--- src/rtl/imem_loader_pkg.sv ---
// -----------------------------------------------------------------------------
// imem_loader_pkg
//   Shared types and constants for the instruction-memory boot loader.
//   - loader_state_e : loader FSM states
//   - BYTES_PER_WORD : bytes assembled into one instruction word
//   - LEN_W          : width of the word-count header field
// -----------------------------------------------------------------------------
package imem_loader_pkg;

    localparam int BYTES_PER_WORD = 4;
    localparam int LEN_W          = 16;

    typedef enum logic [2:0] {
        LEN0,   // waiting for header low byte
        LEN1,   // waiting for header high byte
        DATA,   // assembling a word from the byte stream
        WRITE,  // one-cycle write of the assembled word
        DONE,   // image loaded, core released
        ERR     // header word count larger than the memory
    } loader_state_e;

endpackage : imem_loader_pkg

--- src/rtl/imem_loader.sv ---
// -----------------------------------------------------------------------------
// imem_loader
//   Boot loader between a serial byte source (typically a UART receiver) and
//   the instruction memory write port. It parses a frame of the form
//     LEN[7:0], LEN[15:8], LEN x 4 data bytes (each word little-endian)
//   writes the words to consecutive word addresses starting at 0, and holds
//   the core in reset until the whole image is in memory.
//
// Ports
//   clk         in   system clock, rising edge
//   rst_n       in   asynchronous active-low reset
//   rx_valid    in   byte on rx_data is valid
//   rx_data     in   incoming byte
//   rx_ready    out  loader can accept a byte this cycle
//   reload      in   single-cycle pulse, restarts loading from DONE or ERR
//   imem_we     out  instruction memory write enable
//   imem_addr   out  word address of the write
//   imem_wdata  out  write data
//   core_rst_n  out  active-low core reset, low while loading
//   busy        out  load in progress
//   done        out  image loaded, core released
//   err         out  header word count exceeded the memory depth
//
// At SoC level the core reset is core_rst_n AND rst_n.
// -----------------------------------------------------------------------------
module imem_loader
    import imem_loader_pkg::*;
#(
    parameter int ADDR_W = 8,
    parameter int LEN_W  = imem_loader_pkg::LEN_W
) (
    input  logic              clk,
    input  logic              rst_n,
    input  logic              rx_valid,
    input  logic [7:0]        rx_data,
    output logic              rx_ready,
    input  logic              reload,
    output logic              imem_we,
    output logic [ADDR_W-1:0] imem_addr,
    output logic [31:0]       imem_wdata,
    output logic              core_rst_n,
    output logic              busy,
    output logic              done,
    output logic              err
);

    localparam int BC_W = $clog2(BYTES_PER_WORD);
    localparam logic [BC_W-1:0] BC_LAST = BC_W'(BYTES_PER_WORD - 1);

    // Depth and word counts are held one bit wider than the header so that a
    // memory of 2**LEN_W words still compares correctly against the header.
    localparam logic [LEN_W:0] DEPTH = (LEN_W + 1)'(1) << ADDR_W;

    loader_state_e     state_q,      state_d;
    logic [7:0]        len_lo_q,     len_lo_d;
    logic [BC_W-1:0]   byte_cnt_q,   byte_cnt_d;
    logic [LEN_W:0]    words_left_q, words_left_d;
    logic [ADDR_W-1:0] addr_q,       addr_d;
    logic [31:0]       wdata_q,      wdata_d;
    logic              core_rst_n_q, core_rst_n_d;

    logic              accept;
    logic [LEN_W:0]    len_full;

    // rx_ready is a pure state decode: it is low exactly in the states that
    // cannot absorb a byte, so no byte is ever dropped.
    assign rx_ready = (state_q == LEN0) || (state_q == LEN1) || (state_q == DATA);
    assign accept   = rx_valid && rx_ready;
    assign len_full = (LEN_W + 1)'({rx_data, len_lo_q});

    // -------------------------------------------------------------------------
    // Next-state and datapath logic
    // -------------------------------------------------------------------------
    always_comb begin
        // NOTE: every signal written here gets its hold value first, so no
        // path through the case statement can infer a latch.
        state_d      = state_q;
        len_lo_d     = len_lo_q;
        byte_cnt_d   = byte_cnt_q;
        words_left_d = words_left_q;
        addr_d       = addr_q;
        wdata_d      = wdata_q;
        core_rst_n_d = core_rst_n_q;

        unique case (state_q)
            LEN0: begin
                if (accept) begin
                    len_lo_d = rx_data;
                    state_d  = LEN1;
                end
            end

            LEN1: begin
                if (accept) begin
                    if (len_full == '0) begin
                        // Empty image: release the core straight away.
                        state_d      = DONE;
                        core_rst_n_d = 1'b1;
                    end else if (len_full > DEPTH) begin
                        state_d = ERR;
                    end else begin
                        words_left_d = len_full;
                        addr_d       = '0;
                        byte_cnt_d   = '0;
                        state_d      = DATA;
                    end
                end
            end

            DATA: begin
                if (accept) begin
                    // Little-endian: the first byte ends up in bits [7:0]
                    // after four shifts.
                    wdata_d    = {rx_data, wdata_q[31:8]};
                    byte_cnt_d = byte_cnt_q + BC_W'(1);
                    if (byte_cnt_q == BC_LAST) begin
                        state_d = WRITE;
                    end
                end
            end

            WRITE: begin
                // The write happens this cycle; advance for the next word.
                // For a full-depth image the address wraps to 0, which is
                // harmless because the loader stops in DONE.
                addr_d       = addr_q + ADDR_W'(1);
                words_left_d = words_left_q - (LEN_W + 1)'(1);
                if (words_left_q == (LEN_W + 1)'(1)) begin
                    state_d      = DONE;
                    core_rst_n_d = 1'b1;
                end else begin
                    state_d = DATA;
                end
            end

            DONE, ERR: begin
                if (reload) begin
                    state_d      = LEN0;
                    core_rst_n_d = 1'b0;
                    addr_d       = '0;
                end
            end

            default: begin
                state_d      = LEN0;
                core_rst_n_d = 1'b0;
            end
        endcase
    end

    // -------------------------------------------------------------------------
    // State registers
    // -------------------------------------------------------------------------
    always_ff @(posedge clk or negedge rst_n) begin
        if (!rst_n) begin
            state_q      <= LEN0;
            len_lo_q     <= '0;
            byte_cnt_q   <= '0;
            words_left_q <= '0;
            addr_q       <= '0;
            wdata_q      <= '0;
            core_rst_n_q <= 1'b0;
        end else begin
            // NOTE: non-blocking assignments let every register see the
            // pre-edge value of every other register, as real flops do.
            state_q      <= state_d;
            len_lo_q     <= len_lo_d;
            byte_cnt_q   <= byte_cnt_d;
            words_left_q <= words_left_d;
            addr_q       <= addr_d;
            wdata_q      <= wdata_d;
            core_rst_n_q <= core_rst_n_d;
        end
    end

    // -------------------------------------------------------------------------
    // Outputs
    // -------------------------------------------------------------------------
    assign imem_we    = (state_q == WRITE);
    assign imem_addr  = addr_q;
    assign imem_wdata = wdata_q;
    // Registered so it rises on the same edge that enters DONE.
    assign core_rst_n = core_rst_n_q;
    assign busy       = (state_q == LEN0) || (state_q == LEN1) ||
                        (state_q == DATA) || (state_q == WRITE);
    assign done       = (state_q == DONE);
    // ERR is only left by reload or reset, which makes err sticky.
    assign err        = (state_q == ERR);

endmodule : imem_loader

--- config.mk ---
export PLATFORM = asap7
export DESIGN_NAME = imem_loader
export DESIGN_NICKNAME = d
export VERILOG_FILES = /design/src/rtl/imem_loader_pkg.sv /design/src/rtl/imem_loader.sv
export SDC_FILE = /design/constraint.sdc
export NUM_CORES = 1
export LEC_CHECK = 0
export BUFFER_PORTS_ARGS = -buffer_cell BUFx4_ASAP7_75t_R
export CORE_MARGIN = 1
export CORE_UTILIZATION = 58
export CORNER = BC
export CTS_BUF_LIST = BUFx8_ASAP7_75t_R BUFx16f_ASAP7_75t_R
export CTS_CLUSTER_SIZE = 8
export DETAILED_ROUTE_END_ITERATION = 7
export PLACE_DENSITY = 0.81
export SLEW_MARGIN = 20
export SYNTH_ARGS = -nofsm -noshare
export SYNTH_HDL_FRONTEND = slang
export SYNTH_SLANG_ARGS = --single-unit
--- constraint.sdc ---
# times in ps, capacitances in fF
create_clock -name clk -period 250 [get_ports clk]
set_clock_uncertainty 5 [all_clocks]
set_input_delay 50 -clock clk [delete_from_list [all_inputs] [get_ports clk]]
set_output_delay 50 -clock clk [all_outputs]
set_load 3 [all_outputs]
==> results of run 1 <==
[worst max-delay path by stage]
stage | slack, ps | end
CTS | 9 | imem_we
floorplan | 43 | words_left_q[16]$_DFFE_PN0P_
finish | 9 | imem_we
global placement | 37 | words_left_q[12]$_DFFE_PN0P_
detailed placement | 35 | words_left_q[12]$_DFFE_PN0P_
global route | 5 | imem_we
[cells by family (layout without fill, tap and decap cells)]
logic type,count (synthesis),in the layout,synth area share (%)
AOI/OAI and AO/OA,117,117,22.68
xor gates and xnor gates,1,1,0.2778
buffers and inverters,91,150,8.636
DFF,71,71,46.62
other,1,71,0.07576
and+or+nand+nor,134,134,21.72
[per-layer routing]
metal / wire length, um / up-vias / share of wire, % / track usage [%]
M6: 0 / 0 / 0 / 0
M7: 0 / - / 0 / 0
M5: 37 / 0 / 3.3 / 3.395
M2: 399 / 2323 / 36 / 22.48
M3: 556 / 280 / 50 / 18.57
M1: - / 1575 / - / -
M4: 121 / 50 / 11 / 2.607
[sequential cells by signal, indices dropped and copies added, names as in the netlist]
name          count
byte_cnt_q        2
core_rst_n        1
imem_addr         8
imem_wdata       32
len_lo_q          8
state_q           3
words_left_q     17
[final cells by class]
| cell class | count | area share (%) |
|---|---|---|
| flip-flops and latches | 71 | 38.46 |
| inverters | 69 | 4.375 |
| multi-input cells | 252 | 36.85 |
| tie cells | 71 | 4.438 |
| well taps | 72 | 3.000 |
| clock buffers | 9 | 2.250 |
| repair buffers | 65 | 9.396 |
| clock inverters | 7 | 1.229 |
[cell usage in the layout, fill, tap and decap left out, types with 2 or more instances in the layout]
cell / count
OAI21x1: 13
BUFx4: 57
AO21x1: 29
OR2x2: 6
INVx5: 3
OR3x1: 21
OR4x1: 6
DFFASRHQNx1: 71
AND3x1: 17
AO22x1: 2
NAND2x1: 37
INVx2: 2
BUFx8: 9
INVx4: 2
INVx1: 67
AO32x1: 7
OAI22x1: 3
OA211x2: 10
AOI22x1: 5
AND2x2: 14
AOI21x1: 5
AND4x1: 7
BUFx3: 7
NAND3x1: 2
AND4x2: 4
NOR2x1: 16
TIEHIx1: 71
OA31x2: 2
OA21x2: 36
[through the flow]
step	utilization [%]	area, um^2
floorplan	-	60.80
global placement	69.94	67.55
detailed placement	69.94	67.55
CTS	72.46	69.98
global route	72.46	69.98
finish	72.46	69.98
[synth_stat cells, drive strengths merged]
library cell / n / area (um^2)
AND2: 15 / 1.371
AND3: 17 / 1.487
AND4: 11 / 1.181
AND5: 2 / 0.4082
AO21: 29 / 2.537
AO211: 1 / 0.2333
AO22: 2 / 0.2624
AO221: 1 / 0.1458
AO31: 1 / 0.2333
AO32: 7 / 0.8165
AO33: 1 / 0.1458
AOI21: 5 / 0.5832
AOI211: 1 / 0.1750
AOI22: 5 / 0.7290
BUF: 22 / 1.925
DFFASRHQN: 71 / 26.91
INV: 69 / 3.062
NAND2: 37 / 3.237
NAND3: 2 / 0.3208
NOR2: 16 / 1.400
NOR3: 1 / 0.1604
OA21: 36 / 3.674
OA211: 10 / 1.166
OA31: 2 / 0.4374
OAI21: 13 / 1.516
OAI22: 3 / 0.4374
OR2: 6 / 0.5249
OR3: 21 / 1.837
OR4: 6 / 0.6124
TIEHI: 1 / 0.04374
XNOR2: 1 / 0.1604
[where the power goes]
group / internal (W) / leakage [nW] / switching (W) / total, W
clock: 0.000182 / 1.87 / 0.000185 / 0.000367
sequential: 0.000624 / 8.21 / 0.000139 / 0.000763
combinational: 0.000459 / 25.1 / 0.000453 / 0.000913
total: 0.00127 / 35.1 / 0.000778 / 0.00204
[worst max-delay path, cell delays in order, from the launching register on]
cell	delay [ps]
DFFASRHQNx1	61
OR3x1	34
INVx3	21
BUFx4	27
==> metrics.md, run 1 <==
| Metric | Value |
|---|---|
| Max-slew violation count | 0 |
| Worst Path Max Fanout | 15 |
| Hold Violations, Final | 0 |
| Final period util | 96.56% |
| Area delta synth->final | 21.21% |
| Synth warn | 1 |
| Endpoints failing setup | 0 |
| Area of the multi-input gates | 25.79 um^2 |
| Worst-Margin Slew | 158.0 ps |
| Reg-to-reg slack, setup | 38 ps |
| Design Power | 0.002044 W |
| Largest net degree at the start of global routing | 72 |
| Setup_tns | 0 ps |
| Share of layout cells above drive strength 1 | 29.60% |
| Fill cells | 515 |
| Clk root buf | BUFx8 |
| Max-Cap Viols | 0 |
| Number of global-route vias before repair | 3,953 |
| Remaining Overflow, GRT | 0 |
| Leak Pwr | between 30 and 40 nW |
| Status | finished clean |
| Setup CP Type | reg2out |
| Final setup margin | 8.610 ps |
| Diode count | 0 |
| Die outline area | 143.4 um^2 |
| Gpl congestion | 0.5918 |
| DRC Markers | 0 |
| Initial Utilization | 59.78% |
| Synth Instances | about 420 |
| PortBufs | 57 |
| Clk Latency, worst-skew pair | 41 ps |
| Mapped Area | 57.74 um^2 |
| Post-Layout Cell Count | 616 |
| Post-cts resize count | 0 |
| ANT nets after route | 0 |
| First-pass GRT wire length | ~1800 um |
| RR Startpoint | state_q[1]$_DFFE_PN0P_ |
| R2r endpoint | imem_addr[2]$_DFFE_PN0P_ |
| DP Wirelength | 796.1 um |
| Hold WC Path Type | in2async |
| Post-synthesis sequential area ratio | a little under half |
| Rows | 36 |
| Die Wd | between 10 and 15 um |
| Clock-pin transition on the worst setup and hold timing paths | 15 ps |
| Final net count | 551 |
| Syn_area_per_cell | 0.1391 um^2 |
| Starting DRT DRC Count | 131 |
| Post-synth cell types | 39 |
| Routed via count | 4,228 |
| CP Launch Type | flop |
| Postcts setup bufs | 0 |
| Max-slew headroom | 50.62% |
| Depth of the CTS H-tree | 3 |
| Final Routed Wirelength | roughly 1100 um |
| Worst R2R Path Depth | 5 |
| GRT Util Overall | under 10% |
| CTS Buf Count | 9 |
| WL per Instance | 1.810 um |
| Die height | 11.98 um |
| Pre-CTS setup slack | 34.99 ps |
| Top Ports | 58 |
| F_max | slightly above 4000 MHz |
| PD cells | 29,200 nW/um^2 |
| Worst vdd ir | 9.716 mV |
| WP data required | 195 ps |
| Hold-fix buffers at CTS | 0 |
| CTS tree | done |
| Clock sink count | 71 |
| Core footprint | 96.58 um^2 |
| Seq cells post-synth | just over 70 |
| CTS max path bufs | 2 |
| Final hold slack | 18.00 ps |
| CP arrival | 186 ps |
| DR pass1 iterations | 3 |
| Register area | roughly 27 um^2 |
| Crit. End Element | output port |
| Vias per Instance | approximately 6.9 |
| Unrepaired setup endpoints after global routing | no |
| Crit path launch | state_q[1]$_DFFE_PN0P_ |
| Placed insts | 600 |
| Final critical-path required period | 241.4 ps |
Power figures use the tool's default switching activity.
==> inputs of run 2 (changes only) <==
CTS_BUF_LIST = BUFx4_ASAP7_75t_R BUFx8_ASAP7_75t_R   (was BUFx8_ASAP7_75t_R BUFx16f_ASAP7_75t_R)
==> metrics.md, run 2 (synthesized netlist as in run 1, its figures left out) <==
| Metric | Value |
|---|---|
| Clock sink count | 71 (unchanged) |
| Vias per Instance | 6.821 (-0.63%) |
| Top Ports | 58 (unchanged) |
| F_max | 4194 MHz (+1.2%) |
| CTS tree | done |
| Clock-pin transition on the worst setup and hold timing paths | 20 ps (+5 ps) |
| Setup CP Type | reg2out |
| First-pass GRT wire length | 1825 um (-0.98%) |
| Largest register FFs | 32 (unchanged) |
| Core footprint | 96.58 um^2 (unchanged) |
| ANT nets after route | 0 (unchanged) |
| WL per Instance | 1.788 um (-1.2%) |
| Crit. End Element | output port |
| Die Wd | 11.98 um (unchanged) |
| Area of the multi-input gates | 25.79 um^2 (unchanged) |
| PortBufs | 57 (unchanged) |
| Number of global-route vias before repair | 3,927 (-0.66%) |
| Placed insts | 600 (unchanged) |
| GRT Util Overall | 9.384% (-0.16 points) |
| Max-Cap Viols | 0 (unchanged) |
| Worst R2R Path Depth | 5 (unchanged) |
| Final net count | 554 (+0.54%) |
| Max-slew violation count | 0 (unchanged) |
| Hold-fix buffers at CTS | 0 (unchanged) |
| Die height | 11.98 um (unchanged) |
| WP data required | 195 ps (about the same) |
| CTS max path bufs | 2 (unchanged) |
| Worst Path Max Fanout | 15 (unchanged) |
| Register area | 26.91 um^2 (unchanged) |
| Unrepaired setup endpoints after global routing | no |
| Area delta synth->final | 20.63% |
| Routed via count | 4,222 (-0.14%) |
| Die outline area | 143.4 um^2 (unchanged) |
| Share of layout cells above drive strength 1 | 29.98% (+0.39 points) |
| DP Wirelength | 796.1 um (unchanged) |
| Endpoints failing setup | 0 (unchanged) |
| Status | finished clean |
| DR pass1 iterations | 4 (+1) |
| Worst vdd ir | 9.668 mV (-0.49%) |
| M4 WL post-DR | 124 um (+2.5%) |
| M2 wire length | 391 um (-2.0%) |
| Final Routed Wirelength | 1107 um (-0.72%) |
| Setup_tns | 0 ps (unchanged) |
| Initial Utilization | 59.78% (unchanged) |
| PD cells | 28,200 nW/um^2 (-3.4%) |
| M3 wire len | 556 um (unchanged) |
| CP Launch Type | flop |
| Diode count | 0 (unchanged) |
| Depth of the CTS H-tree | 3 (unchanged) |
| Hold Violations, Final | 0 (unchanged) |
| Hold WC Path Type | in2async |
| Most frequent cells in the layout | DFFASRHQNx1 (71), TIEHIx1 (71), INVx1 (67), BUFx4 (66), NAND2x1 (37) |
| Gpl congestion | 0.5918 (unchanged) |
| Max-slew headroom | 52.18% (+1.6 points) |
| Clk Latency, worst-skew pair | 47 ps (+6 ps) |
| CP arrival | 183 ps (-3 ps) |
| Worst-Margin Slew | 153.0 ps (-4.980 ps) |
| Leak Pwr | 34.90 nW (-0.70%) |
| Remaining Overflow, GRT | 0 (unchanged) |
| DRC Markers | 0 (unchanged) |
| Clk root buf | BUFx4 |
| Rows | 36 (unchanged) |
| Final period util | 95.37% (-1.2 points) |
| Fill cells | 522 (+1.4%) |
| Final critical-path required period | 238.4 ps (-2.974 ps) |
| Largest net degree at the start of global routing | 72 (unchanged) |
| Post-Layout Cell Count | 619 (+0.49%) |
| CTS Buf Count | 9 (unchanged) |
| Starting DRT DRC Count | 136 (+3.8%) |
==> run 2: worst paths after layout <==
path | from | to | slack [ps]
min in group clk | rx_data[7] | len_lo_q[7]$_DFFE_PN0P_ | 16
min | rst_n | imem_wdata[5]$_DFFE_PN0P_ | 14
max | state_q[1]$_DFFE_PN0P_ | imem_we | 12
max in group asynchronous | rst_n | words_left_q[13]$_DFFE_PN0P_ | 182
min reg2reg | imem_addr[7]$_DFFE_PN0P_ | imem_addr[7]$_DFFE_PN0P_ | 33
max reg2reg | words_left_q[5]$_DFFE_PN0P_ | words_left_q[16]$_DFFE_PN0P_ | 39
==> run 2: routing by layer <==
layer / GRT usage, % / share of wire, %
M2: 22.32 / 35
M3: 18.44 / 50
M4: 2.444 / 11
M5: 2.946 / 3.0
M6: 0 / 0
M7: 0 / 0
==> run 2: final cells by class <==
cell class	instances	share of cell area (%)
Clock buffer	9	1.319
Clock inverter	7	1.235
Inverter	69	4.396
Multi-Input combinational cell	252	37.03
Sequential cell	71	38.64
Tap cell	72	3.014
Tie cell	71	4.459
Timing Repair Buffer	68	9.902
==> run 2: what timing repair did <==
action,in CTS,in global routing
hold endpoints to repair,0,0
setup buffers,0,3
endpoints found under the setup margin,0,1
resized for setup,0,0
==> run 2: stage by stage <==
step	instance area, um^2	setup slack, ps	power [W]	utilization (%)	hold slack [ps]
2_1_floorplan	60.80	42.65	0.001407	-	28.10
3_3_place_gp	67.55	36.53	0.001672	69.94	33.01
3_5_place_dp	67.55	34.99	0.001681	69.94	33.17
4_1_cts	69.33	0.7289	0.001957	71.78	15.30
5_1_grt	69.65	5.812	0.002022	72.12	13.76
6_report	69.65	11.58	0.001964	72.12	14.08
==> run 2: worst max-delay path, cell delays in order (launching register included) <==
cell,delay [ps]
DFFASRHQNx1,56
OR3x1,32
INVx3,20
BUFx4,27
==> run 2: power breakdown <==
part / internal, W / switching, W / total, W
combinational: 0.000466 / 0.000458 / 0.000924
sequential: 0.000621 / 0.000136 / 0.000757
clock: 0.000106 / 0.000177 / 0.000283
==> inputs of run 3 (changes only) <==
BUFFER_PORTS_ARGS = default   (was -buffer_cell BUFx4_ASAP7_75t_R)
DONT_BUFFER_PORTS = 1   (was default)
GPL_TIMING_DRIVEN = 0   (was default)
PLACE_DENSITY = 0.76   (was 0.81)
==> metrics.md, run 3 (synthesized netlist as in run 1, its figures left out) <==
| Metric | Value |
|---|---|
| CTS tree | done |
| Starting DRT DRC Count | 111 (-18%) |
| Die height | 11.98 um (unchanged) |
| Clock-pin transition on the worst setup and hold timing paths | 19 ps (about the same) |
| CP arrival | 189 ps (+6 ps) |
| Final core occ | 68.21% (-3.9 points) |
| Final net count | 521 (-6.0%) |
| CTS Buf Count | 9 (unchanged) |
| PD cells | 27,050 nW/um^2 (-4.1%) |
| DRC Markers | 0 (unchanged) |
| Routed via count | 4,229 (+0.17%) |
| Status | finished clean |
| Worst-Margin Slew | 242.4 ps (+89.39 ps) |
| Largest register FFs | 32 (unchanged) |
| M4 WL post-DR | 156 um (+26%) |
| Clock sink count | 71 (unchanged) |
| Setup CP Type | reg2out |
| Final Routed Wirelength | 1175 um (+6.1%) |
| Crit. End Element | output port |
| CTS max path bufs | 2 (unchanged) |
| M3 wire len | 557 um (+0.18%) |
| Clk root buf | BUFx4 |
| WL per Instance | 2.005 um (+12%) |
| PortBufs | 0 (-100%) |
| Fill cells | 525 (+0.57%) |
| Final period util | 97.76% (+2.4 points) |
| DP Wirelength | 837.6 um (+5.2%) |
| M2 wire length | 418 um (+6.9%) |
| Share of layout cells above drive strength 1 | 25.49% (-4.5 points) |
| F_max | 4092 MHz (-2.5%) |
| WP data required | 195 ps (about the same) |
| Final critical-path required period | 244.4 ps (+5.990 ps) |
| Depth of the CTS H-tree | 3 (unchanged) |
| ANT nets after route | 0 (unchanged) |
| Largest net degree at the start of global routing | 72 (unchanged) |
| GRT Util Overall | 9.913% (+0.53 points) |
| Area delta synth->final | 14.09% |
| Max-slew violation count | 0 (unchanged) |
| Setup_tns | 0 ps (unchanged) |
| Max-Cap Viols | 0 (unchanged) |
| Leak Pwr | 32.07 nW (-8.1%) |
| Die outline area | 143.4 um^2 (unchanged) |
| Top Ports | 58 (unchanged) |
| First-pass GRT wire length | 1878 um (+2.9%) |
| Max-slew headroom | 24.24% (-28 points) |
| Endpoints failing setup | 0 (unchanged) |
| Most frequent cells in the layout | DFFASRHQNx1 (71), TIEHIx1 (71), INVx1 (67), NAND2x1 (37), OA21x2 (36) |
| Remaining Overflow, GRT | 0 (unchanged) |
| CP Launch Type | flop |
| Core footprint | 96.58 um^2 (unchanged) |
| Number of global-route vias before repair | 3,740 (-4.8%) |
| Rows | 36 (unchanged) |
| Hold Violations, Final | 0 (unchanged) |
| Worst vdd ir | 9.568 mV (-1.0%) |
| Worst Path Max Fanout | 7 (-8) |
| Vias per Instance | 7.217 (+5.8%) |
| Worst R2R Path Depth | 8 (+3) |
| Gpl congestion | 0.5925 (+0.12%) |
| Clk Latency, worst-skew pair | 48 ps (about the same) |
| Hold path depth | 2 |
| DR pass1 iterations | 4 (unchanged) |
| Die Wd | 11.98 um (unchanged) |
| Hold WC Path Type | in2reg |
| Diode count | 0 (unchanged) |
| Initial Utilization | 59.78% (unchanged) |
==> run 3: cell count changes in the layout (fill, tap and decap cells not counted) <==
| cell | delta |
|---|---|
| INVx3 | +2 |
| INVx5 | -1 |
| BUFx2 | +24 |
| BUFx3 | -3 |
| BUFx4f | +1 |
| INVx6 | +1 |
| BUFx4 | -56 |
| BUFx6f | +1 |
| INVx2 | -1 |
| BUFx12f | +1 |
| INVx4 | -2 |
==> run 3: worst max-delay path, cell delays in order (launching register included) <==
cell	delay, ps
DFFASRHQNx1	60
INVx1	15
OR3x1	24
BUFx6f	15
INVx6	8
BUFx12f	14
==> run 3: area by class of cell <==
class | instances | area, um^2 | area share, %
plain buffers | 22 | 2.100 | 3.187
clock buffers | 10 | 1.021 | 1.549
clock inverters | 6 | 0.7436 | 1.129
inverters | 69 | 3.106 | 4.714
multi-input cells | 252 | 25.79 | 39.15
flip-flops and latches | 71 | 26.91 | 40.86
well taps | 72 | 2.100 | 3.187
tie cells | 71 | 3.106 | 4.714
repair buffers | 13 | 0.9914 | 1.505
==> run 3: power breakdown <==
part	internal (W)	switching, W
logic	0.000310	0.000426
registers	0.000622	0.000138
clock network	0.000112	0.000174
total	0.00104	0.000738
==> run 3: final timing paths <==
kind	start	endpoint	slack, ps
setup / recovery	state_q[2]$_DFFE_PN0P_	imem_we	6
hold / removal	rx_data[2]	imem_wdata[26]$_DFFE_PN0P_	7
setup reg to reg	state_q[2]$_DFFE_PN0P_	imem_addr[2]$_DFFE_PN0P_	19
hold reg to reg	imem_addr[7]$_DFFE_PN0P_	imem_addr[7]$_DFFE_PN0P_	33
max in group asynchronous	rst_n	words_left_q[12]$_DFFE_PN0P_	150
min in group asynchronous	rst_n	imem_wdata[4]$_DFFE_PN0P_	34
==> run 3: timing repair <==
item,4_1_cts,5_1_grt
cloned,1,0
hold buffers,9,0
setup endpoints to repair,1,1
hold endpoints to repair,79,0
pin swaps,0,1
resized for setup,2,3
setup buffers,2,1
==> run 3: metrics by stage <==
| stage | cell area, um^2 | hold WS (ps) | total power (W) | cells | setup WS [ps] |
|---|---|---|---|---|---|
| floorplan | 60.80 | 28.10 | 0.001407 | 485 | 42.65 |
| global placement | 62.90 | 29.30 | 0.001477 | 557 | 32.32 |
| detailed placement | 62.90 | 29.33 | 0.001484 | 557 | 31.12 |
| CTS | 65.64 | 7.713 | 0.001779 | 585 | 5.086 |
| global route | 65.87 | 5.612 | 0.001836 | 586 | -0.3389 |
| finish | 65.87 | 6.955 | 0.001782 | 586 | 5.594 |
==> run 3: per-layer routing <==
metal  vias to the layer above  global-route usage (%)
M1                        1515                       -
M2                        2319                   24.24
M3                         343                   18.82
M4                          50                   3.340
M5                           2                   2.469
M6                           0                       0
M7                           -                       0
